Note: the PDK is modified. The flow below ran on IHP SG13G2 with a modified .lib file, in which the cells' delays, pin capacitances and power were randomly rescaled. The results are therefore not those of the original IHP SG13G2. The other PDK files (.lef, .gds, wire RC) are unchanged.

## src/rtl/ntt_sched_pkg.sv

```systemverilog
`default_nettype none
// ============================================================================
// Module      : ntt_sched_pkg
// Description : Shared types and helpers for the NTT stage scheduler:
//               FSM state encoding, LOGN derivation and butterfly
//               address / twiddle-index computation.
// Revision    : 1.0 - initial release
// ============================================================================
package ntt_sched_pkg;

  typedef enum logic [1:0] {
    IDLE  = 2'd0,
    ISSUE = 2'd1,
    DRAIN = 2'd2,
    DONE  = 2'd3
  } state_t;

  // Address pair and twiddle index of one butterfly, kept at full int width
  typedef struct packed {
    logic [31:0] addr_a;
    logic [31:0] addr_b;
    logic [31:0] tw;
  } bfly_addr_t;

  // Address width needed for an n-point transform
  function automatic int calc_logn(input int n);
    return $clog2(n);
  endfunction

  // Butterfly j of stage s. The half-span len is a power of two, so its
  // log2 (l2) turns group/offset division and modulo into shift and mask.
  function automatic bfly_addr_t bfly_addr(input logic [31:0] s,
                                           input logic [31:0] j,
                                           input logic        inv,
                                           input logic [31:0] logn);
    logic [31:0] l2;
    logic [31:0] grp;
    logic [31:0] k;
    logic [31:0] a;
    bfly_addr_t  r;
    l2       = inv ? s : (logn - 32'd1 - s);
    grp      = j >> l2;
    k        = j & ((32'd1 << l2) - 32'd1);
    a        = (grp << (l2 + 32'd1)) + k;
    r.addr_a = a;
    r.addr_b = a + (32'd1 << l2);
    r.tw     = (inv ? (32'd1 << (logn - 32'd1 - s)) : (32'd1 << s)) + grp;
    return r;
  endfunction

endpackage
`default_nettype wire

```

## src/rtl/ntt_wb_delay.sv

```systemverilog
`default_nettype none
// ============================================================================
// Module      : ntt_wb_delay
// Description : Fixed-depth shift line with asynchronous active-low clear.
//               Replays the read-side valid and address pair to the write
//               port after the butterfly pipeline latency.
// Revision    : 1.0 - initial release
// ============================================================================
module ntt_wb_delay #(
  parameter int DEPTH = 4,
  parameter int WIDTH = 17
) (
  input  logic             clk,
  input  logic             reset_n,
  input  logic [WIDTH-1:0] i_data,
  output logic [WIDTH-1:0] o_data
);

  logic [WIDTH-1:0] r_pipe [DEPTH];

  // Shift one slot per cycle; clearing on reset discards any in-flight write
  always_ff @(posedge clk or negedge reset_n) begin
    if (!reset_n) begin
      for (int i = 0; i < DEPTH; i++) r_pipe[i] <= '0;
    end else begin
      r_pipe[0] <= i_data;
      for (int i = 1; i < DEPTH; i++) r_pipe[i] <= r_pipe[i-1];
    end
  end

  assign o_data = r_pipe[DEPTH-1];

endmodule
`default_nettype wire

```

## src/rtl/ntt_stage_scheduler.sv

```systemverilog
`default_nettype none
// ============================================================================
// Module      : ntt_stage_scheduler
// Description : Sequences an in-place radix-2 forward (CT) or inverse (GS)
//               NTT: per-stage butterfly read addresses and twiddle index,
//               delayed write-back addresses, and a pipeline drain between
//               stages so no stage reads data still in flight.
// Revision    : 1.0 - initial release
// ============================================================================
module ntt_stage_scheduler
  import ntt_sched_pkg::*;
#(
  parameter  int N        = 256,
  parameter  int BFLY_LAT = 4,
  localparam int LOGN     = calc_logn(N)
) (
  input  logic            clk,
  input  logic            reset_n,
  input  logic            start,
  input  logic            inverse,
  output logic            busy,
  output logic            done,
  output logic            bfly_inv,
  output logic [LOGN-1:0] stage,
  output logic            rd_en,
  output logic [LOGN-1:0] rd_addr_a,
  output logic [LOGN-1:0] rd_addr_b,
  output logic [LOGN-1:0] tw_addr,
  output logic            wr_en,
  output logic [LOGN-1:0] wr_addr_a,
  output logic [LOGN-1:0] wr_addr_b
);

  localparam int              c_JW     = LOGN - 1;
  localparam int              c_CW     = $clog2(BFLY_LAT + 1);
  localparam int              c_WB_W   = 2 * LOGN + 1;
  localparam logic [c_JW-1:0] c_J_LAST = c_JW'(N / 2 - 1);
  localparam logic [c_CW-1:0] c_D_LAST = c_CW'(BFLY_LAT - 1);
  localparam logic [LOGN-1:0] c_S_LAST = LOGN'(LOGN - 1);

  state_t            r_state, w_state_nxt;
  logic [LOGN-1:0]   r_stage, w_stage_nxt;
  logic [c_JW-1:0]   r_j,     w_j_nxt;
  logic [c_CW-1:0]   r_dcnt,  w_dcnt_nxt;
  logic              r_inv,   w_inv_nxt;
  logic              r_busy, r_done, r_rd_en;
  logic [LOGN-1:0]   r_rd_a, r_rd_b, r_tw;
  bfly_addr_t        w_bfly;
  logic [c_WB_W-1:0] w_wb;

  // Next-state sequencing; outputs are registered from the next-state view so
  // the first read appears in the cycle right after start is accepted
  always_comb begin
    w_state_nxt = r_state;
    w_stage_nxt = r_stage;
    w_j_nxt     = r_j;
    w_dcnt_nxt  = r_dcnt;
    w_inv_nxt   = r_inv;
    case (r_state)
      IDLE: begin
        if (start) begin
          w_state_nxt = ISSUE;
          w_inv_nxt   = inverse;
          w_stage_nxt = '0;
          w_j_nxt     = '0;
        end
      end
      ISSUE: begin
        if (r_j == c_J_LAST) begin
          w_state_nxt = DRAIN;
          w_dcnt_nxt  = '0;
        end else begin
          w_j_nxt = r_j + 1'b1;
        end
      end
      DRAIN: begin
        if (r_dcnt == c_D_LAST) begin
          if (r_stage == c_S_LAST) begin
            w_state_nxt = DONE;
          end else begin
            w_state_nxt = ISSUE;
            w_stage_nxt = r_stage + 1'b1;
            w_j_nxt     = '0;
          end
        end else begin
          w_dcnt_nxt = r_dcnt + 1'b1;
        end
      end
      DONE:    w_state_nxt = IDLE;
      default: w_state_nxt = IDLE;
    endcase
    w_bfly = bfly_addr(32'(w_stage_nxt), 32'(w_j_nxt), w_inv_nxt, 32'(LOGN));
  end

  // State and registered outputs
  always_ff @(posedge clk or negedge reset_n) begin
    if (!reset_n) begin
      r_state <= IDLE;
      r_stage <= '0;
      r_j     <= '0;
      r_dcnt  <= '0;
      r_inv   <= 1'b0;
      r_busy  <= 1'b0;
      r_done  <= 1'b0;
      r_rd_en <= 1'b0;
      r_rd_a  <= '0;
      r_rd_b  <= '0;
      r_tw    <= '0;
    end else begin
      r_state <= w_state_nxt;
      r_stage <= w_stage_nxt;
      r_j     <= w_j_nxt;
      r_dcnt  <= w_dcnt_nxt;
      r_inv   <= w_inv_nxt;
      r_busy  <= (w_state_nxt == ISSUE) || (w_state_nxt == DRAIN);
      r_done  <= (w_state_nxt == DONE);
      r_rd_en <= (w_state_nxt == ISSUE);
      r_rd_a  <= w_bfly.addr_a[LOGN-1:0];
      r_rd_b  <= w_bfly.addr_b[LOGN-1:0];
      r_tw    <= w_bfly.tw[LOGN-1:0];
    end
  end

  ntt_wb_delay #(
    .DEPTH (BFLY_LAT),
    .WIDTH (c_WB_W)
  ) u_wb_delay (
    .clk     (clk),
    .reset_n (reset_n),
    .i_data  ({r_rd_en, r_rd_a, r_rd_b}),
    .o_data  (w_wb)
  );

  assign {wr_en, wr_addr_a, wr_addr_b} = w_wb;
  assign busy      = r_busy;
  assign done      = r_done;
  assign bfly_inv  = r_inv;
  assign stage     = r_stage;
  assign rd_en     = r_rd_en;
  assign rd_addr_a = r_rd_a;
  assign rd_addr_b = r_rd_b;
  assign tw_addr   = r_tw;

endmodule
`default_nettype wire

```

## config.mk

```make
export PLATFORM = ihp-sg13g2
export DESIGN_NAME = ntt_stage_scheduler
export DESIGN_NICKNAME = d
export VERILOG_FILES = /design/src/rtl/ntt_sched_pkg.sv /design/src/rtl/ntt_wb_delay.sv /design/src/rtl/ntt_stage_scheduler.sv
export SDC_FILE = /design/constraint.sdc
export NUM_CORES = 1
export LEC_CHECK = 0
export BUFFER_PORTS_ARGS = -buffer_cell sg13g2_buf_4
export CORE_MARGIN = 18
export CORE_UTILIZATION = 52
export DETAILED_ROUTE_END_ITERATION = 10
export LIB_FILES = /design/modified/sg13g2_stdcell_typ_1p20V_25C.lib
export PLACE_DENSITY = 0.74
export SLEW_MARGIN = 5
export SYNTH_ARGS = -nofsm -noshare
export SYNTH_HDL_FRONTEND = slang
export SYNTH_SLANG_ARGS = --single-unit
```

## constraint.sdc

```tcl
create_clock -name clk -period 3 [get_ports clk]
set_clock_uncertainty 0.05 [all_clocks]
set_input_delay 0.15 -clock clk [delete_from_list [all_inputs] [get_ports clk]]
set_output_delay 0.15 -clock clk [all_outputs]
set_load 0.005 [all_outputs]
```

## ihp-sg13g2_excerpts/config.mk

```make
# Excerpt of ihp-sg13g2/config.mk
# A value set with ?= is a default, which the design's own settings replace.
export DONT_USE_CELLS += \
sg13g2_lgcp_1 \
sg13g2_sighold \
sg13g2_slgcp_1 \
sg13g2_dfrbp_2
export IO_PLACER_V ?= Metal2
export IO_PLACER_H ?= Metal3
export CORE_MARGIN ?= 17.5
export PLACE_DENSITY ?= 0.65
export MIN_ROUTING_LAYER    ?= Metal2
export MAX_ROUTING_LAYER    ?= Metal5
```

## ihp-sg13g2_excerpts/tech.lef

```lef
# Excerpt of ihp-sg13g2/lef/sg13g2_tech.lef
LAYER Metal2
  TYPE ROUTING ;
  DIRECTION VERTICAL ;
  PITCH 0.48 ;
  WIDTH 0.20 ;
END Metal2
LAYER Metal3
  TYPE ROUTING ;
  DIRECTION HORIZONTAL ;
  PITCH 0.42 ;
  WIDTH 0.20 ;
END Metal3
LAYER Metal4
  TYPE ROUTING ;
  DIRECTION VERTICAL ;
  PITCH 0.48 ;
  WIDTH 0.20 ;
END Metal4
LAYER Metal5
  TYPE ROUTING ;
  DIRECTION HORIZONTAL ;
  PITCH 0.42 ;
  WIDTH 0.20 ;
END Metal5
# Excerpt of ihp-sg13g2/lef/sg13g2_stdcell.lef
SITE CoreSite
  CLASS CORE ;
  SIZE 0.48 BY 3.78 ;
END CoreSite
```

## ihp-sg13g2_excerpts/setRC.tcl

```tcl
# Excerpt of ihp-sg13g2/setRC.tcl
# Resistance in kohm and capacitance in pF, per um of wire. Final timing uses extracted values instead.
set_layer_rc -layer Metal2 -resistance 2.53519E-03 -capacitance 1.69121E-04
set_layer_rc -layer Metal3 -resistance 1.54329E-03 -capacitance 1.82832E-04
set_layer_rc -layer Metal4 -resistance 6.31424E-04 -capacitance 1.66454E-04
set_layer_rc -layer Metal5 -resistance 6.84051E-04 -capacitance 8.57431E-05
set_wire_rc -signal -resistance 2.07259E-03 -capacitance 1.73072E-04
set_wire_rc -clock -resistance 2.48603E-03 -capacitance 1.44812E-04
```

## ihp-sg13g2_excerpts/modified/cells.lib

```liberty
/* modified .lib (not the original values) */
/* Excerpt of the modified library that the flow read. It holds, for a selection of cell families,
   the type with the most total area after synthesis of the first run. Some cells of the worst setup
   path after layout of the first run are included. Some of that path's arcs have their delay table,
   with only the index points near the path's slews and loads. Where several tables fit an arc's
   edges, the slowest sets its delay; tables that set no delay on this path are left out. The other
   tables are samples, cut to their first index points. Everything else is left out. */
/* /design/modified/sg13g2_stdcell_typ_1p20V_25C.lib (modified) */
library (sg13g2_stdcell_typ_1p20V_25C) {
  delay_model : table_lookup;
  capacitive_load_unit (1,pf);
  leakage_power_unit : "1pW";
  time_unit : "1ns";
  voltage_unit : "1V";
  nom_voltage : 1.2;
  power_lut_template (POWER_7x7ds1) {
    variable_1 : input_transition_time;
    variable_2 : total_output_net_capacitance;
  }
  lu_table_template (TIMING_DELAY_7x7ds1) {
    variable_1 : input_net_transition;
    variable_2 : total_output_net_capacitance;
  }
  power_lut_template (passive_POWER_7x1ds1) {
    variable_1 : input_transition_time;
  }
  cell (sg13g2_a21oi_1) {
    area : 9.072;
    cell_leakage_power : 68.6862;
    pin (Y) {
      direction : "output";
      function : "!((A1*A2)+B1)";
    }
    pin (A1) {
      direction : "input";
      capacitance : 0.0022303;
    }
    pin (A2) {
      direction : "input";
      capacitance : 0.00225662;
    }
    pin (B1) {
      direction : "input";
      capacitance : 0.00212993;
    }
  }
  cell (sg13g2_a221oi_1) {
    area : 14.5152;
    pin (Y) {
      direction : "output";
      function : "!((A1*A2)+(B1*B2)+C1)";
      timing () {
        related_pin : "B2";
        timing_sense : negative_unate;
        timing_type : combinational;
        when : "(A1 * !A2 * B1 * !C1)";
        cell_fall (TIMING_DELAY_7x7ds1) {
          index_1 ("0.0186, 0.0966, 0.174, 0.3294");
          index_2 ("0.001, 0.0234");
          values ( \
            "0.0558731, 0.161904", \
            "0.0896076, 0.203974", \
            "0.112476, 0.240493", \
            "0.144899, 0.300981" \
          );
        }
      }
    }
    pin (A1) {
      direction : "input";
      capacitance : 0.00219525;
    }
    pin (A2) {
      direction : "input";
      capacitance : 0.00222183;
    }
    pin (B1) {
      direction : "input";
      capacitance : 0.00216415;
    }
    pin (B2) {
      direction : "input";
      capacitance : 0.00223524;
    }
    pin (C1) {
      direction : "input";
      capacitance : 0.00211337;
    }
  }
  cell (sg13g2_and2_1) {
    area : 9.072;
    cell_leakage_power : 108.712;
    pin (X) {
      direction : "output";
      function : "(A*B)";
      timing () {
        related_pin : "A";
        timing_sense : positive_unate;
        timing_type : combinational;
        cell_rise (TIMING_DELAY_7x7ds1) {
          index_1 ("0.0186, 0.0966, 0.174");
          index_2 ("0.001, 0.0234, 0.039");
          values ( \
            "0.0742532, 0.151292, 0.200239", \
            "0.110306, 0.188434, 0.237297", \
            "0.133964, 0.213018, 0.262134" \
          );
        }
      }
    }
    pin (A) {
      direction : "input";
      capacitance : 0.00172894;
    }
    pin (B) {
      direction : "input";
      capacitance : 0.00172456;
    }
  }
  cell (sg13g2_buf_1) {
    area : 7.2576;
    cell_leakage_power : 51.849;
    pin (X) {
      direction : "output";
      function : "A";
      timing () {
        related_pin : "A";
        timing_sense : positive_unate;
        timing_type : combinational;
        cell_rise (TIMING_DELAY_7x7ds1) {
          index_1 ("0.0186, 0.0966, 0.174");
          index_2 ("0.001, 0.0234, 0.039");
          values ( \
            "0.0422458, 0.0980178, 0.135057", \
            "0.0705282, 0.126844, 0.163944", \
            "0.0882198, 0.145162, 0.182192" \
          );
        }
      }
    }
    pin (A) {
      direction : "input";
      capacitance : 0.00210495;
    }
  }
  cell (sg13g2_dfrbpq_1) {
    area : 48.9888;
    cell_leakage_power : 234.837;
    pin (Q) {
      direction : "output";
      function : "IQ";
      timing () {
        related_pin : "CLK";
        timing_sense : non_unate;
        timing_type : rising_edge;
        cell_fall (TIMING_DELAY_7x7ds1) {
          index_1 ("0.0186, 0.0966");
          index_2 ("0.001, 0.0234, 0.039");
          values ( \
            "0.215999, 0.292765, 0.341223", \
            "0.268652, 0.345594, 0.394244" \
          );
        }
      }
    }
    pin (CLK) {
      direction : "input";
      capacitance : 0.00246502;
      internal_power () {
        rise_power (passive_POWER_7x1ds1) {
          index_1 ("0.0186, 0.0966");
          values ( \
            "0.00961072, 0.00927463" \
          );
        }
      }
    }
    pin (D) {
      direction : "input";
      capacitance : 0.00126346;
    }
    pin (RESET_B) {
      direction : "input";
      capacitance : 0.00452713;
    }
    ff (IQ,IQN) {
      clear : "RESET_B'";
      clocked_on : "CLK";
      next_state : "D";
    }
  }
  cell (sg13g2_inv_1) {
    area : 5.4432;
    cell_leakage_power : 30.2415;
    pin (Y) {
      direction : "output";
      function : "!(A)";
      timing () {
        related_pin : "A";
        timing_sense : negative_unate;
        timing_type : combinational;
        cell_rise (TIMING_DELAY_7x7ds1) {
          index_1 ("0.0186, 0.0966");
          index_2 ("0.001, 0.0234, 0.039");
          values ( \
            "0.0277623, 0.114611, 0.172985", \
            "0.0537751, 0.171962, 0.232662" \
          );
        }
      }
    }
    pin (A) {
      direction : "input";
      capacitance : 0.00266673;
    }
  }
  cell (sg13g2_mux2_1) {
    area : 18.144;
    cell_leakage_power : 130.56;
    pin (X) {
      direction : "output";
      function : "(!S*A0)+(S*A1)";
      timing () {
        related_pin : "A0";
        timing_sense : positive_unate;
        timing_type : combinational;
        cell_rise (TIMING_DELAY_7x7ds1) {
          index_1 ("0.0186, 0.0966");
          index_2 ("0.001, 0.0234");
          values ( \
            "0.0909821, 0.172309", \
            "0.13188, 0.213591" \
          );
        }
      }
    }
    pin (A0) {
      direction : "input";
      capacitance : 0.00197419;
    }
    pin (A1) {
      direction : "input";
      capacitance : 0.00204807;
    }
    pin (S) {
      direction : "input";
      capacitance : 0.00358572;
    }
  }
  cell (sg13g2_nand2_1) {
    area : 7.2576;
    cell_leakage_power : 42.2477;
    pin (Y) {
      direction : "output";
      function : "!(A*B)";
      internal_power () {
        related_pin : "B";
        rise_power (POWER_7x7ds1) {
          index_1 ("0.0186, 0.0966, 0.174");
          index_2 ("0.001, 0.0234");
          values ( \
            "0.00140025, 0.00150616", \
            "0.00129074, 0.00140844", \
            "0.00137425, 0.00136417" \
          );
        }
      }
    }
    pin (A) {
      direction : "input";
      capacitance : 0.0023376;
    }
    pin (B) {
      direction : "input";
      capacitance : 0.00241228;
    }
  }
  cell (sg13g2_nand3_1) {
    area : 9.072;
    pin (Y) {
      direction : "output";
      function : "!(A*B*C)";
      timing () {
        related_pin : "B";
        timing_sense : negative_unate;
        timing_type : combinational;
        cell_fall (TIMING_DELAY_7x7ds1) {
          index_1 ("0.0966, 0.174");
          index_2 ("0.001, 0.0234, 0.039");
          values ( \
            "0.107056, 0.301138, 0.427322", \
            "0.13019, 0.343725, 0.472113" \
          );
        }
      }
    }
    pin (A) {
      direction : "input";
      capacitance : 0.00233261;
    }
    pin (B) {
      direction : "input";
      capacitance : 0.00243769;
    }
    pin (C) {
      direction : "input";
      capacitance : 0.00241313;
    }
  }
  cell (sg13g2_nor2_1) {
    area : 7.2576;
    cell_leakage_power : 33.9986;
    pin (Y) {
      direction : "output";
      function : "!(A+B)";
      timing () {
        related_pin : "A";
        timing_sense : negative_unate;
        timing_type : combinational;
        cell_rise (TIMING_DELAY_7x7ds1) {
          index_1 ("0.0186, 0.0966, 0.174");
          index_2 ("0.001, 0.0234");
          values ( \
            "0.0541128, 0.223063", \
            "0.0846377, 0.263212", \
            "0.101224, 0.298243" \
          );
        }
      }
    }
    pin (A) {
      direction : "input";
      capacitance : 0.00212848;
    }
    pin (B) {
      direction : "input";
      capacitance : 0.00204334;
    }
  }
  cell (sg13g2_o21ai_1) {
    area : 9.072;
    cell_leakage_power : 51.9224;
    pin (Y) {
      direction : "output";
      function : "!((A1+A2)*B1)";
      timing () {
        related_pin : "B1";
        timing_sense : negative_unate;
        timing_type : combinational;
        when : "(!A1 * A2)";
        cell_rise (TIMING_DELAY_7x7ds1) {
          index_1 ("0.0966, 0.174");
          index_2 ("0.001, 0.0234");
          values ( \
            "0.0664894, 0.19585", \
            "0.0831414, 0.243989" \
          );
        }
      }
      internal_power () {
        related_pin : "B1";
        rise_power (POWER_7x7ds1) {
          index_1 ("0.0186, 0.0966, 0.174");
          index_2 ("0.001, 0.0234");
          values ( \
            "0.00184697, 0.00240706", \
            "0.00167971, 0.00214965", \
            "0.00184142, 0.00199189" \
          );
        }
      }
    }
    pin (A1) {
      direction : "input";
      capacitance : 0.00246123;
    }
    pin (A2) {
      direction : "input";
      capacitance : 0.00243864;
    }
    pin (B1) {
      direction : "input";
      capacitance : 0.00234303;
    }
  }
  cell (sg13g2_or2_1) {
    area : 9.072;
    cell_leakage_power : 49.4048;
    pin (X) {
      direction : "output";
      function : "(A+B)";
    }
    pin (A) {
      direction : "input";
      capacitance : 0.00212313;
    }
    pin (B) {
      direction : "input";
      capacitance : 0.00197552;
    }
  }
  cell (sg13g2_or3_1) {
    area : 12.7008;
    pin (X) {
      direction : "output";
      function : "(A+B+C)";
      timing () {
        related_pin : "B";
        timing_sense : positive_unate;
        timing_type : combinational;
        cell_fall (TIMING_DELAY_7x7ds1) {
          index_1 ("0.0186, 0.0966");
          index_2 ("0.001, 0.0234");
          values ( \
            "0.181912, 0.288393", \
            "0.221906, 0.328768" \
          );
        }
      }
    }
    pin (A) {
      direction : "input";
      capacitance : 0.00223104;
    }
    pin (B) {
      direction : "input";
      capacitance : 0.00217376;
    }
    pin (C) {
      direction : "input";
      capacitance : 0.00206665;
    }
  }
  cell (sg13g2_xnor2_1) {
    area : 14.5152;
    cell_leakage_power : 109.07;
    pin (Y) {
      direction : "output";
      function : "!(A^B)";
      timing () {
        related_pin : "A";
        timing_sense : positive_unate;
        timing_type : combinational;
        when : "B";
        cell_rise (TIMING_DELAY_7x7ds1) {
          index_1 ("0.0966, 0.174, 0.3294");
          index_2 ("0.001, 0.0234");
          values ( \
            "0.14963, 0.248937", \
            "0.180151, 0.281058", \
            "0.224264, 0.328359" \
          );
        }
      }
    }
    pin (A) {
      direction : "input";
      capacitance : 0.00477852;
    }
    pin (B) {
      direction : "input";
      capacitance : 0.00432506;
    }
  }
}
```

The following results are with the modified .lib, not the original.
# Word level (Yosys, flattened, before mapping)

Index checks and enable logic that the tools add are counted.

Output and inout port bits: 53
Input port bits: 4
Logic and storage cells: 66
Flip-flop bits (word level): 116

Reductions and logical operators: 4
Shift operators: 5
Bitwise logic cells: 1
Eq/ne operators: 11
Multiplexer cells: 21
Add/sub/neg operators: 9

Operators by type and width:

| cell                                             | count |
|---|---|
| left shift 1 x 32 -> 8 bit, first input constant | 2 |
| adder 32 x 1 -> 32 bit, second input constant    | 1 |
| two-way mux 32 bit                               | 1 |
| two-way mux 8 bit                                | 4 |
| left shift 32 x 32 -> 8 bit                      | 1 |
| right shift 7 x 32 -> 32 bit                     | 1 |
| two-way mux 7 bit                                | 4 |
| adder 8 bit                                      | 3 |
| case mux 7 bit (3 select lines)                  | 1 |
| case mux 8 bit (2 select lines)                  | 1 |
| subtractor 3 x 8 -> 9 bit, first input constant  | 1 |
| adder 8 x 1 -> 8 bit, second input constant      | 1 |
| bitwise AND 7 x 8 -> 8 bit                       | 1 |
| == test 2 bit, second input constant             | 4 |
| == test 8 x 3 -> 1 bit, second input constant    | 1 |
| two-way mux 2 bit                                | 4 |
| case mux 2 bit (4 select lines)                  | 1 |
| left shift 1 x 8 -> 8 bit, first input constant  | 1 |
| subtractor 8 x 1 -> 8 bit, second input constant | 1 |
| adder 7 x 1 -> 7 bit, second input constant      | 1 |
| == test 7 bit, second input constant             | 1 |
| two-way mux 3 bit                                | 2 |
| case mux 3 bit (2 select lines)                  | 1 |
| == test 2 x 1 -> 1 bit, second input constant    | 2 |
| other kinds (8)                                  | 10 |

# Longest topological paths before layout

Gate-level depths: netlist of the first run.

Word-level depth: 11
Gate-level depth with buffers: 14
Gate-level depth less buffers: 11

# Cells and area by module

From an unflattened synthesis of the first run, not the netlist that was laid out.

Cells, all modules: 441
Area total of the unflattened synthesis: 8714.0 um2

Modules (own cells, without submodules):

| module              | seq. area each (um2) | cells an instance | times used | area each (um2) |
|---|---|---|---|---|
| ntt_stage_scheduler | 2351.5               | 356               | 1          | 5259.4 |
| ntt_wb_delay        | 3331.2               | 85                | 1          | 3454.6 |

# Least setup slack after synthesis of the first run

OpenSTA, ideal clock, no wires.

Path type: flip-flop to flip-flop
Start point: register r_stage[4] (netlist: stage[4])
End point: register r_rd_b[2] (netlist: rd_addr_b[2])
Path buffers: 1
Data required time: 2785 ps
Arrival: 2223 ps
Period minus slack after synthesis: 2438 ps
Library setup time: 165 ps
Slack: 562 ps
Stages on the path, launching flop included: 12
Cell sequence: dfrbpq_1 -> or4_1 -> or3_1 -> a22oi_1 -> buf_4 -> xnor2_1 -> mux2_1 -> a221oi_1 -> o21ai_1 -> a21o_1 -> o21ai_1 -> or2_1

RTL lines:

| what                   | RTL line                   | text |
|---|---|---|
| from (decl)            | ntt_stage_scheduler.sv:42  | `logic [LOGN-1:0] r_stage, w_stage_nxt;` |
| from (signal assigned) | ntt_stage_scheduler.sv:111 | `r_stage <= w_stage_nxt;` |
| to (signal assigned)   | ntt_stage_scheduler.sv:119 | `r_rd_b <= w_bfly.addr_b[LOGN-1:0];` |
| to (decl)              | ntt_stage_scheduler.sv:47  | `logic [LOGN-1:0] r_rd_a, r_rd_b, r_tw;` |

# The excerpt's cells in the synthesized netlist of the first run

Instances and area:

| cell             | count | total area (um2) |
|---|---|---|
| dfrbpq_1         | 116   | 5682.7 |
| o21ai_1          | 44    | 399.2 |
| nand2_1          | 36    | 261.3 |
| a21oi_1          | 21    | 190.5 |
| buf_1            | 25    | 181.4 |
| nor2_1           | 23    | 166.9 |
| mux2_1           | 9     | 163.3 |
| a221oi_1         | 11    | 159.7 |
| nand3_1          | 16    | 145.2 |
| xnor2_1          | 9     | 130.6 |
| and2_1           | 12    | 108.9 |
| inv_1            | 20    | 108.9 |
| or2_1            | 8     | 72.6 |
| or3_1            | 4     | 50.8 |
| other types (17) | 71    | 798.0 |
| all cells        | 425   | 8619.8 |

# Slew, load and delay along the final worst setup path of the first run

Extracted parasitics: loads include the wires, and delays are computed at the effective capacitance, not at the whole load.

Path type: flip-flop to flip-flop
Clock arrival at the launching flip-flop: 0.3317 ns

Arcs:

| cell     | arc    | edge in and out | wire delay to the input (ns) | input slew (ns) | load (pF) | arc delay (ns) |
|---|---|---|---|---|---|---|
| dfrbpq_1 | CLK->Q | rise->fall      | 0.0000                       | 0.0320          | 0.0252    | 0.3072 |
| or4_1    | B->X   | fall->fall      | 0.0004                       | 0.1163          | 0.0111    | 0.3580 |
| or3_1    | B->X   | fall->fall      | 0.0001                       | 0.0952          | 0.0126    | 0.2764 |
| a22oi_1  | A1->Y  | fall->rise      | 0.0002                       | 0.0911          | 0.0098    | 0.1493 |
| buf_1    | A->X   | rise->rise      | 0.0001                       | 0.1380          | 0.0387    | 0.1725 |
| xnor2_1  | A->Y   | rise->rise      | 0.0007                       | 0.1388          | 0.0073    | 0.1946 |
| buf_1    | A->X   | rise->rise      | 0.0000                       | 0.1497          | 0.0317    | 0.1589 |
| a221oi_1 | B2->Y  | rise->fall      | 0.0001                       | 0.1149          | 0.0033    | 0.1069 |
| a221oi_1 | B2->Y  | fall->rise      | 0.0000                       | 0.1111          | 0.0038    | 0.1856 |
| a22oi_1  | B2->Y  | rise->fall      | 0.0000                       | 0.1348          | 0.0150    | 0.1594 |
| o21ai_1  | A2->Y  | fall->rise      | 0.0003                       | 0.1378          | 0.0071    | 0.1933 |
| nand3_1  | B->Y   | rise->fall      | 0.0000                       | 0.1606          | 0.0068    | 0.1803 |
| o21ai_1  | B1->Y  | fall->rise      | 0.0001                       | 0.1618          | 0.0029    | 0.0938 |

Arrival: 2.8701 ns
Data required time: 3.0775 ns
Slack: 0.2074 ns

The following results are with the modified .lib, not the original.
==> impl_metrics.ini, run 1 <==
[outcome]
status = finished with violations
failed_checks = max-fanout violations

[setup_path]
path_cells = or4_1, or3_1, a22oi_1, buf_1, xnor2_1, buf_1, a221oi_1, a221oi_1, a22oi_1, o21ai_1, nand3_1, o21ai_1
setup.worst_path.class = reg2reg
crit_path_start_kind = flop
end_kind = flop
cp_data_required_time_ns = 3.08
cpMaxStageDelayCell = sg13g2_or4_1
critPathArrivalTime_ns = 2.87
worst-path-max-fanout = 8
max_stage_delay_ns = 0.36

[clocking]
cts-root-buf = sg13g2_buf_4
cts_tree = done
numClockSinks = 116
post_cts_resized = 0
htreeDepth = 5
cts_inserted_buffers = 49
cts.reportedPaths.clkPinSlew_ns = 0.03
clock_latency_ns = 0.34
clock_path_buffers = 3

[placement]
weighted_congestion_reported_at_the_end_of_routability_driven_placement = 0.501
io_buffer_count = 56
dp_hpwl_um = 10700

[routing]
post_drt_via_cell_ratio = 6.47
route.vias.total = 3625
drt_iter0_markers = 317
detailed_route_drc_error_count = 0
wirelength_um = 15000
detailedRoute.firstPassIterationCount = 4
route.antenna.remaining_nets = 0
wl_per_cell_um = 26.7

[synthesis]
ys_seq_area_share_pct = 65.9
synth_area_leader_cell = sg13g2_dfrbpq_1
ys_dominant_reg_cell = sg13g2_dfrbpq_1
postSynthCellCount = 425
postSynthNetCount = 429
synth_common_cells = sg13g2_dfrbpq_1 (116), sg13g2_o21ai_1 (44), sg13g2_nand2_1 (36), sg13g2_buf_1 (25), sg13g2_nor2_1 (23)
ys_ff_latch = 116
syn_avg_cell_area_um2 = 20.3
synth.area.top_cells = sg13g2_dfrbpq_1 (66%), sg13g2_o21ai_1 (4.6%), sg13g2_nand2_1 (3.0%)
syn-cell-area_um2 = 8620
synth.most_common_cell = sg13g2_dfrbpq_1
synth_largest_type_area_fraction_pct = 65.9
synth_cell_type_count = 31
yosys_warnings = 1

[hold_path]
worst_hold_path_type = in2reg

[die]
floorplan.core_area_um2 = 16000
initial_core_util_pct = 53.9
fp.dieW_um = 165
chipHeight_um = 165
floorplan.die_area_um2 = 27100
num_tap_cells = 0
rows = 33
boundaryPins = 57

[timing]
hold_violations = 0
drv_fanout = 1
max_freq_ghz = 0.358
grt_setup_unrepaired = false
maxSlewHeadroom_pct = 81.7
post-route-min-period_ns = 2.79
timing_max_transition_violations_final = 0
worst_slew_pin_slew_ns = 0.459
final.period_utilization_pct = 93.1
tns_ns = 0
setup-violations-final = 0

[finish]
drive_gt1_share_pct = 19.5
areaGrowthSynthToFinish_pct = 21.5
antenna_cells = 0
layout.nets = 554
utilization_pct = 65.5

[global_routing]
grt_pass1_vias = 3640
grt_overflow_total = 0
grt_antenna_before_repair = 0
pin_count_of_the_biggest_net_entering_global_routing = 17
grt_pass1_wl_um = 23900
groute.usage.overall_pct = 7.72

[flow_run]
max-cap-violations = 0

[power_and_ir_drop]
p_sw_mw = 0.957
share_of_total_power_in_the_clock_network_pct = 22.8
part_of_the_power_in_combinational_logic_pct = 17.3
power_density_nw_per_um2 = 405
p_leak_nw = 204
power.switching_fraction_pct = 22.6
seq_power_share_pct = 59.8
p_int_mw = 3.28
worst_ir_drop_vdd_v = 0.00239
[layout make-up]
| class | instances | area, um^2 |
|---|---|---|
| Sequential cell | 116 | 5680 |
| Timing Repair Buffer | 104 | 1170 |
| Multi-Input combinational cell | 258 | 2580 |
| Clock buffer | 49 | 856 |
| Clock inverter | 12 | 65.3 |
| Inverter | 21 | 120 |
| Fill cell | 730 | 5510 |
[cell families after synthesis]
logic type / Yosys count / synth area share, %
buffers and inverters: 51 / 4.15
and+or+nand+nor: 140 / 14.4
AOI/OAI and AO/OA: 97 / 11.6
xor gates and xnor gates: 12 / 2.02
muxes: 9 / 1.89
DFF: 116 / 65.9
[flip-flops by register name (all words and copies together), names as in the netlist]
register	flops
rd_addr_a	8
rd_addr_b	8
u_wb_delay.r_pipe	51
stage	8
r_j	7
rd_en	1
r_dcnt	3
busy	1
u_wb_delay.o_data	17
r_state	2
bfly_inv	1
tw_addr	8
done	1
[critical path: cells and delay by family (launching register included)]
family / cells / cell delay (ns)
flops: 1 / 0.31
buf+inv: 2 / 0.33
compound gates: 6 / 0.89
simple gates: 3 / 0.82
xor+xnor: 1 / 0.19
[power groups by stage]
stage	logic (mW)	clock network [mW]	registers, mW
2_1_floorplan	0.378	0	2.51
3_3_place_gp	0.711	0	2.54
3_5_place_dp	0.727	0	2.55
4_1_cts	0.734	0.989	2.54
5_1_grt	0.831	1.07	2.57
6_report	0.734	0.968	2.54
[path summary, 6_finish.rpt]
check,from,end,slack (ns),depth (start not counted)
setup / recovery,stage[6]$_DFF_PN0_,rd_addr_a[7]$_DFF_PN0_,0.21,12
hold / removal,start,bfly_inv$_DFF_PN0_,0.17,4
setup reg to reg,stage[6]$_DFF_PN0_,rd_addr_a[7]$_DFF_PN0_,0.21,12
hold reg to reg,u_wb_delay.r_pipe[65]$_DFF_PN0_,u_wb_delay.r_pipe[48]$_DFF_PN0_,0.21,0
max in group asynchronous,reset_n,u_wb_delay.r_pipe[44]$_DFF_PN0_,1.84,6
min in group asynchronous,reset_n,stage[5]$_DFF_PN0_,0.30,2
[cells in the final DEF (no fill, tap or decap), types with 9 or more instances in the layout]
cell type | netlist | layout
sg13g2_a21o_1 | 9 | 9
sg13g2_a21oi_1 | 21 | 21
sg13g2_a221oi_1 | 11 | 11
sg13g2_a22oi_1 | 10 | 10
sg13g2_and2_1 | 12 | 12
sg13g2_buf_1 | 25 | 47
sg13g2_buf_4 | 2 | 89
sg13g2_buf_8 | 0 | 16
sg13g2_dfrbpq_1 | 116 | 116
sg13g2_inv_1 | 20 | 32
sg13g2_mux2_1 | 9 | 9
sg13g2_nand2_1 | 36 | 36
sg13g2_nand2b_1 | 11 | 11
sg13g2_nand3_1 | 16 | 16
sg13g2_nor2_1 | 23 | 23
sg13g2_o21ai_1 | 44 | 44
sg13g2_xnor2_1 | 9 | 9
[per-stage QoR]
stage | cell area [um^2] | setup slack (ns) | instances | power [mW] | hold WS, ns
final | 10500 | 0.207 | 560 | 4.24 | 0.167
after global routing | 10500 | 0.00112 | 560 | 4.48 | 0.200
after CTS | 10400 | 0.250 | 556 | 4.27 | 0.162
after detailed placement | 9510 | 0.279 | 494 | 3.28 | 0.210
after global placement | 9510 | 0.361 | 494 | 3.25 | 0.209
after floorplan | 8620 | 0.562 | 425 | 2.89 | 0.209
[layer usage]
layer   wire length, um  global-route usage (%)  vias up
Metal1                -                       -     1823
Metal2             7890                    20.6     1683
Metal3             6340                    11.4      117
Metal4              704                       0        2
Metal5               20                       0        -
[timing repair]
item / in CTS / in global routing
setup buffers: 0 / 4
hold endpoints to repair: 1 / 0
setup endpoints to repair: 0 / 7
hold buffers: 1 / 0
Note: power is estimated with default switching activity, not from simulation.
==> run 2: changes to the inputs <==
--- a/config.mk
+++ b/config.mk
@@ -5,12 +5,13 @@
 export SDC_FILE = /design/constraint.sdc
 export NUM_CORES = 1
 export LEC_CHECK = 0
+export ABC_AREA = 1
 export BUFFER_PORTS_ARGS = -buffer_cell sg13g2_buf_4
 export CORE_MARGIN = 18
 export CORE_UTILIZATION = 52
 export DETAILED_ROUTE_END_ITERATION = 10
 export LIB_FILES = /design/modified/sg13g2_stdcell_typ_1p20V_25C.lib
-export PLACE_DENSITY = 0.74
+export PLACE_DENSITY = 0.75
 export SLEW_MARGIN = 5
 export SYNTH_ARGS = -nofsm -noshare
 export SYNTH_HDL_FRONTEND = slang
The following results are with the modified .lib, not the original.
==> run 2 against run 1 <==
Critical endpoint is now rd_addr_b[6]$_DFF_PN0_. Highest routed layer is now Metal4. Worst setup slack gained 0.064 ns. Global-route usage shrank 0.60 points. Synthesized area shrank 5.4%. Wire length shrank 13%. Maximum frequency grew 2.4%. The flow still finishes with violations (max-fanout violations). Hold slack lost 0.031 ns. Die area shrank 4.2%.
==> impl_metrics.ini, run 2 <==
[timing]
max_freq_ghz = 0.367
post-route-min-period_ns = 2.73
post-route-worst-setup-slack_ns = 0.272
maxSlewHeadroom_pct = 88.3
hold_violations = 0
tns_ns = 0
timing_max_transition_violations_final = 0
drv_fanout = 1
worst_slew_pin_slew_ns = 0.293
final.period_utilization_pct = 90.9
setup-violations-final = 0

[power_and_ir_drop]
p_leak_nw = 189
power_density_nw_per_um2 = 277
share_of_total_power_in_the_clock_network_pct = 34.5
worst_ir_drop_vdd_v = 0.00444
power.switching_fraction_pct = 16.8
p_sw_mw = 0.468
seq_power_share_pct = 63.4
part_of_the_power_in_combinational_logic_pct = 2.1
p_int_mw = 2.32

[synthesis]
syn-cell-area_um2 = 8160
ys_dominant_reg_cell = sg13g2_dfrbpq_1
postSynthNetCount = 418
syn_avg_cell_area_um2 = 19.7
synth_largest_type_area_fraction_pct = 69.7
synth.most_common_cell = sg13g2_dfrbpq_1
synth_cell_type_count = 25
postSynthCellCount = 414
synth_common_cells = sg13g2_dfrbpq_1 (116), sg13g2_nor2_1 (50), sg13g2_nand2_1 (48), sg13g2_a21oi_1 (46), sg13g2_inv_1 (43)
synth_area_leader_cell = sg13g2_dfrbpq_1
synth.area.top_cells = sg13g2_dfrbpq_1 (70%), sg13g2_a21oi_1 (5.1%), sg13g2_nor2_1 (4.4%)
ys_ff_latch = 116
ys_seq_area_share_pct = 69.7
yosys_warnings = 1

[routing]
wl_per_cell_um = 23.8
metal3_length_um = 5270
route.antenna.remaining_nets = 0
detailed_route_drc_error_count = 0
wirelength_metal2_um = 7230
route.vias.total = 3179
detailedRoute.firstPassIterationCount = 4
drt_iter0_markers = 159
post_drt_via_cell_ratio = 5.82
wirelength_um = 13000
detailroute.wirelength.metal4_um = 480

[setup_path]
cpMaxStageDelayCell = sg13g2_dfrbpq_1
setup.worst_path.class = reg2reg
max_stage_delay_ns = 0.29
worst_r2r_path_depth = 19
r2r-start = stage[1]$_DFF_PN0_
end_kind = flop
r2r_end = rd_addr_b[6]$_DFF_PN0_
cp_data_required_time_ns = 3.11
critPathArrivalTime_ns = 2.84
crit_path_start_kind = flop
path_cells = nand2_1, nor2b_1, nand3_1, nor3_2, nand3_1, inv_1, nor3_2, nor3_2, buf_2, inv_2, nor3_1, nor2_1, nand2_2, inv_2, nand2_2, nand3_1, a21oi_1, nor2b_2, nand2_1
worst-path-max-fanout = 8
timing.reg2reg.setup_slack_ns = 0.27

[finish]
layout.nets = 540
fin_cells = 546
most_flop_heavy_register = u_wb_delay.r_pipe
multi_input_comb_area_um2 = 2120
layout_commonest_cell = sg13g2_dfrbpq_1
most-common-layout-cells = sg13g2_dfrbpq_1 (115), sg13g2_buf_4 (89), sg13g2_inv_1 (54)
areaGrowthSynthToFinish_pct = 23.3
fill_cells = 674
postLayoutCellArea_um2 = 10100
antenna_cells = 0
drive_gt1_share_pct = 27.7
area.sequential_um2 = 5680
largest_register_ffs = 51

[clocking]
cts-root-buf = sg13g2_buf_4
cts.reportedPaths.clkPinSlew_ns = 0.03
cts_tree = done
numClockSinks = 116
htreeDepth = 5
cts_inserted_buffers = 49
clock_path_buffers = 3
clock_latency_ns = 0.34

[global_routing]
groute.usage.overall_pct = 7.12
grt_pass1_wl_um = 21000
pin_count_of_the_biggest_net_entering_global_routing = 17
grt_antenna_before_repair = 0
grt_pass1_vias = 3226
grt_overflow_total = 0

[placement]
dp_hpwl_um = 9360
post-place-ws_ns = 0.192
place_area_um2 = 9030
placed_cells = 478
io_buffer_count = 56
weighted_congestion_reported_at_the_end_of_routability_driven_placement = 0.462

[outcome]
failed_checks = max-fanout violations
status = finished with violations

[hold_path]
worst_hold_path.endpoint = bfly_inv$_DFF_PN0_
worst_hold_path_type = in2reg
timing.hold.worst.start = inverse
worst_hold_path.num_cells = 4

[die]
fp.dieW_um = 161
initial_core_util_pct = 54.0
floorplan.core_area_um2 = 15100
rows = 32
num_tap_cells = 0
boundaryPins = 57
floorplan.die_area_um2 = 26000
chipHeight_um = 161

[flow_run]
max-cap-violations = 0
==> run 2: critical path, delay by kind of cell (launching register included) <==
family,cells,cell delay [ns]
AOI/OAI and AO/OA,1,0.15
and+or+nand+nor,14,1.70
DFF,1,0.29
buffers and inverters,4,0.38
==> run 2: metal layers <==
layer,up-vias,part of all wire (%),global-route usage [%]
Metal4,0,3.7,0
Metal3,90,41,10.4
Metal5,-,0,0
Metal1,1666,-,-
Metal2,1423,56,19.1
==> run 2: repair_timing <==
item	4_1_cts	5_1_grt
setup buffers	0	6
hold endpoints to repair	4	0
setup endpoints to repair	0	14
hold buffers	1	0
gates resized for setup	0	14
==> run 2: stage by stage <==
step | hold slack, ns | util, % | power (mW)
after floorplan | 0.209 | - | 1.80
after CTS | 0.136 | 66.0 | 2.81
final | 0.136 | 66.6 | 2.79
after global placement | 0.209 | 59.8 | 1.84
after detailed placement | 0.210 | 59.8 | 1.84
after global routing | 0.161 | 66.6 | 2.91
==> run 2: worst max-delay path by stage <==
stage,slack [ns],start,to,cells past startpoint
final,0.27,stage[1]$_DFF_PN0_,rd_addr_b[6]$_DFF_PN0_,19
after global routing,-0.004,r_j[0]$_DFF_PN0_,rd_addr_b[1]$_DFF_PN0_,18
after CTS,0.16,stage[0]$_DFF_PN0_,rd_addr_b[6]$_DFF_PN0_,22
after detailed placement,0.19,stage[0]$_DFF_PN0_,rd_addr_b[6]$_DFF_PN0_,22
after global placement,0.31,r_j[0]$_DFF_PN0_,rd_addr_b[6]$_DFF_PN0_,20
after floorplan,0.70,stage[0]$_DFF_PN0_,rd_addr_b[6]$_DFF_PN0_,18
==> run 2: final cells by class <==
class | instances | area share (%)
flip-flops and latches | 116 | 56.5
clock inverters | 12 | 0.649
multi-input cells | 233 | 21.1
clock buffers | 49 | 8.51
repair buffers | 89 | 10.6
inverters | 47 | 2.63
==> run 2: kinds of logic after synthesis <==
family	Yosys count	synth area share [%]
AOI/OAI and AO/OA	63	7.30
xor gates and xnor gates	6	1.07
buffers and inverters	65	4.83
DFF	116	69.7
and+or+nand+nor	164	17.1
==> run 2: power groups by stage <==
stage	registers (mW)	logic [mW]	clock network (mW)
final	1.77	0.0599	0.962
after CTS	1.77	0.0595	0.985
after global routing	1.77	0.0679	1.07
after detailed placement	1.78	0.0585	0
after floorplan	1.78	0.0188	0
after global placement	1.78	0.0568	0
==> run 3: changes to the inputs <==
==> constraint.sdc (replaced) <==
create_clock -name clk -period 2.91 [get_ports clk]
set_clock_uncertainty 0.05 [all_clocks]
set_input_delay 0.1455 -clock clk [delete_from_list [all_inputs] [get_ports clk]]
set_output_delay 0.1455 -clock clk [all_outputs]
set_load 0.005 [all_outputs]
The following results are with the modified .lib, not the original.
==> run 3 against run 2 <==
Global-route usage up 0.39 points. Flip-flop and latch count is the same. Critical endpoint is now rd_addr_b[1]$_DFF_PN0_. Cell count up 2.2%. The flow still finishes with violations (max-fanout violations). Worst setup slack got worse by 0.12 ns. Register-to-register slack lost 0.12 ns. First-iteration DRC count up 34%. Combinational power is 6.8% higher. Sequential share of layout area decreased by 0.72 points. Die area unchanged.
==> impl_metrics.ini, run 3 (synthesis gave the netlist of run 2 again) <==
[timing]
max_freq_ghz = 0.362
timing_max_transition_violations_final = 0
post-route-min-period_ns = 2.76
final.period_utilization_pct = 94.8
hold_violations = 0
setup-violations-final = 0
post-route-worst-setup-slack_ns = 0.151
maxSlewHeadroom_pct = 87.3
drv_fanout = 1
worst_slew_pin_slew_ns = 0.318

[clocking]
clock_path_buffers = 3
cts_inserted_buffers = 49
htreeDepth = 5
numClockSinks = 116
cts.reportedPaths.clkPinSlew_ns = 0.03
cts-root-buf = sg13g2_buf_4
clock_latency_ns = 0.33
cts_tree = done

[setup_path]
cp_data_required_time_ns = 3.02
end_kind = flop
worst-path-max-fanout = 5
critPathArrivalTime_ns = 2.87
crit_path_start_kind = flop
setup.worst_path.class = reg2reg

[finish]
layout.nets = 552
utilization_pct = 67.5
drive_gt1_share_pct = 29.6
antenna_cells = 0
most_flop_heavy_register = u_wb_delay.r_pipe
largest_register_ffs = 51
layout_commonest_cell = sg13g2_dfrbpq_1
most-common-layout-cells = sg13g2_dfrbpq_1 (115), sg13g2_buf_4 (89), sg13g2_inv_1 (51), sg13g2_nand2_1 (44), sg13g2_a21oi_1 (43)
areaGrowthSynthToFinish_pct = 24.9
postLayoutCellArea_um2 = 10200

[routing]
route.vias.total = 3325
wl_per_cell_um = 25.2
wirelength_um = 14100
detailed_route_drc_error_count = 0
drt_iter0_markers = 213
post_drt_via_cell_ratio = 5.96
detailroute.wirelength.metal4_um = 683
route.antenna.remaining_nets = 0
wirelength_metal2_um = 8030
metal3_length_um = 5360
detailedRoute.firstPassIterationCount = 4

[power_and_ir_drop]
share_of_total_power_in_the_clock_network_pct = 34.9
part_of_the_power_in_combinational_logic_pct = 2.2
power_density_nw_per_um2 = 284
post-layout-total-power_mw = 2.90
worst_ir_drop_vdd_v = 0.00373
power.switching_fraction_pct = 17.4
p_leak_nw = 185
p_int_mw = 2.39
p_sw_mw = 0.504
seq_power_share_pct = 62.9

[outcome]
failed_checks = max-fanout violations
status = finished with violations

[placement]
post-place-ws_ns = 0.0621
io_buffer_count = 56
weighted_congestion_reported_at_the_end_of_routability_driven_placement = 0.463
dp_hpwl_um = 9550
place_area_um2 = 9020

[global_routing]
grt_antenna_before_repair = 0
grt_overflow_total = 0
groute.usage.overall_pct = 7.51
pin_count_of_the_biggest_net_entering_global_routing = 17
grt_pass1_vias = 3329
grt_pass1_wl_um = 22200

[die]
num_tap_cells = 0
fp.dieW_um = 161
floorplan.core_area_um2 = 15100
initial_core_util_pct = 54.0
boundaryPins = 57
floorplan.die_area_um2 = 26000
chipHeight_um = 161
rows = 32

[hold_path]
worst_hold_path_type = in2reg

[flow_run]
max-cap-violations = 0
[run 3: path summary, 6_finish.rpt]
kind / slack, ns / from / depth (start not counted) / endpoint
worst max-delay path: 0.15 / r_j[0]$_DFF_PN0_ / 19 / rd_addr_b[1]$_DFF_PN0_
worst min-delay path: 0.14 / inverse / 4 / bfly_inv$_DFF_PN0_
worst max register to register: 0.15 / r_j[0]$_DFF_PN0_ / 19 / rd_addr_b[1]$_DFF_PN0_
worst min register to register: 0.22 / u_wb_delay.r_pipe[40]$_DFF_PN0_ / 0 / u_wb_delay.r_pipe[23]$_DFF_PN0_
max in group asynchronous: 1.71 / reset_n / 6 / u_wb_delay.r_pipe[23]$_DFF_PN0_
min in group asynchronous: 0.29 / reset_n / 2 / stage[7]$_DFF_PN0_
[run 3: metal layers]
layer / up-vias / track usage (%) / part of all wire [%]
Metal1: 1695 / - / -
Metal2: 1504 / 20.5 / 57
Metal3: 122 / 10.5 / 38
Metal4: 4 / 0.280 / 4.8
Metal5: - / 0 / 0.050
[run 3: what timing repair did]
action,in CTS,in global routing
hold endpoints to repair,2,0
resized for setup,0,24
setup endpoints to repair,0,15
hold buffers,1,0
setup buffers,0,19
[run 3: through the flow]
step | setup TNS, ns | hold WS [ns] | std cells
2_1_floorplan | 0 | 0.209 | 414
3_3_place_gp | 0 | 0.209 | 477
3_5_place_dp | 0 | 0.210 | 477
4_1_cts | 0 | 0.145 | 539
5_1_grt | -0.954 | 0.163 | 558
6_report | 0 | 0.144 | 558
[run 3: cell type report]
class | count | area (um^2)
Clock buffer | 49 | 856
Clock inverter | 12 | 65.3
Fill cell | 662 | 4910
Inverter | 47 | 270
Multi-Input combinational cell | 233 | 2150
Sequential cell | 116 | 5680
Timing Repair Buffer | 101 | 1160
[run 3: critical path, stage by stage, from the launching register on]
cell and delay, ns:
sg13g2_dfrbpq_1 0.31, sg13g2_nand3_1 0.14, sg13g2_buf_2 0.09, sg13g2_nor2_2 0.10
sg13g2_nand2_1 0.12, sg13g2_nor2_1 0.09, sg13g2_nand2_1 0.15, sg13g2_nor2_2 0.18
sg13g2_a21oi_1 0.11, sg13g2_inv_1 0.12, sg13g2_nand2_1 0.14, sg13g2_a21oi_1 0.12
sg13g2_nand2_1 0.12, sg13g2_nand2_1 0.08, sg13g2_a21oi_1 0.13, sg13g2_a21oi_1 0.13
sg13g2_nor2_1 0.12, sg13g2_nor2_2 0.12, sg13g2_a21oi_1 0.11, sg13g2_nand2_1 0.07
[run 3: power by group through the flow]
stage / clock network, mW / logic, mW / registers (mW)
6_report: 1.01 / 0.0640 / 1.82
2_1_floorplan: 0 / 0.0194 / 1.83
4_1_cts: 1.03 / 0.0618 / 1.82
3_3_place_gp: 0 / 0.0583 / 1.83
3_5_place_dp: 0 / 0.0603 / 1.83
5_1_grt: 1.12 / 0.0722 / 1.82
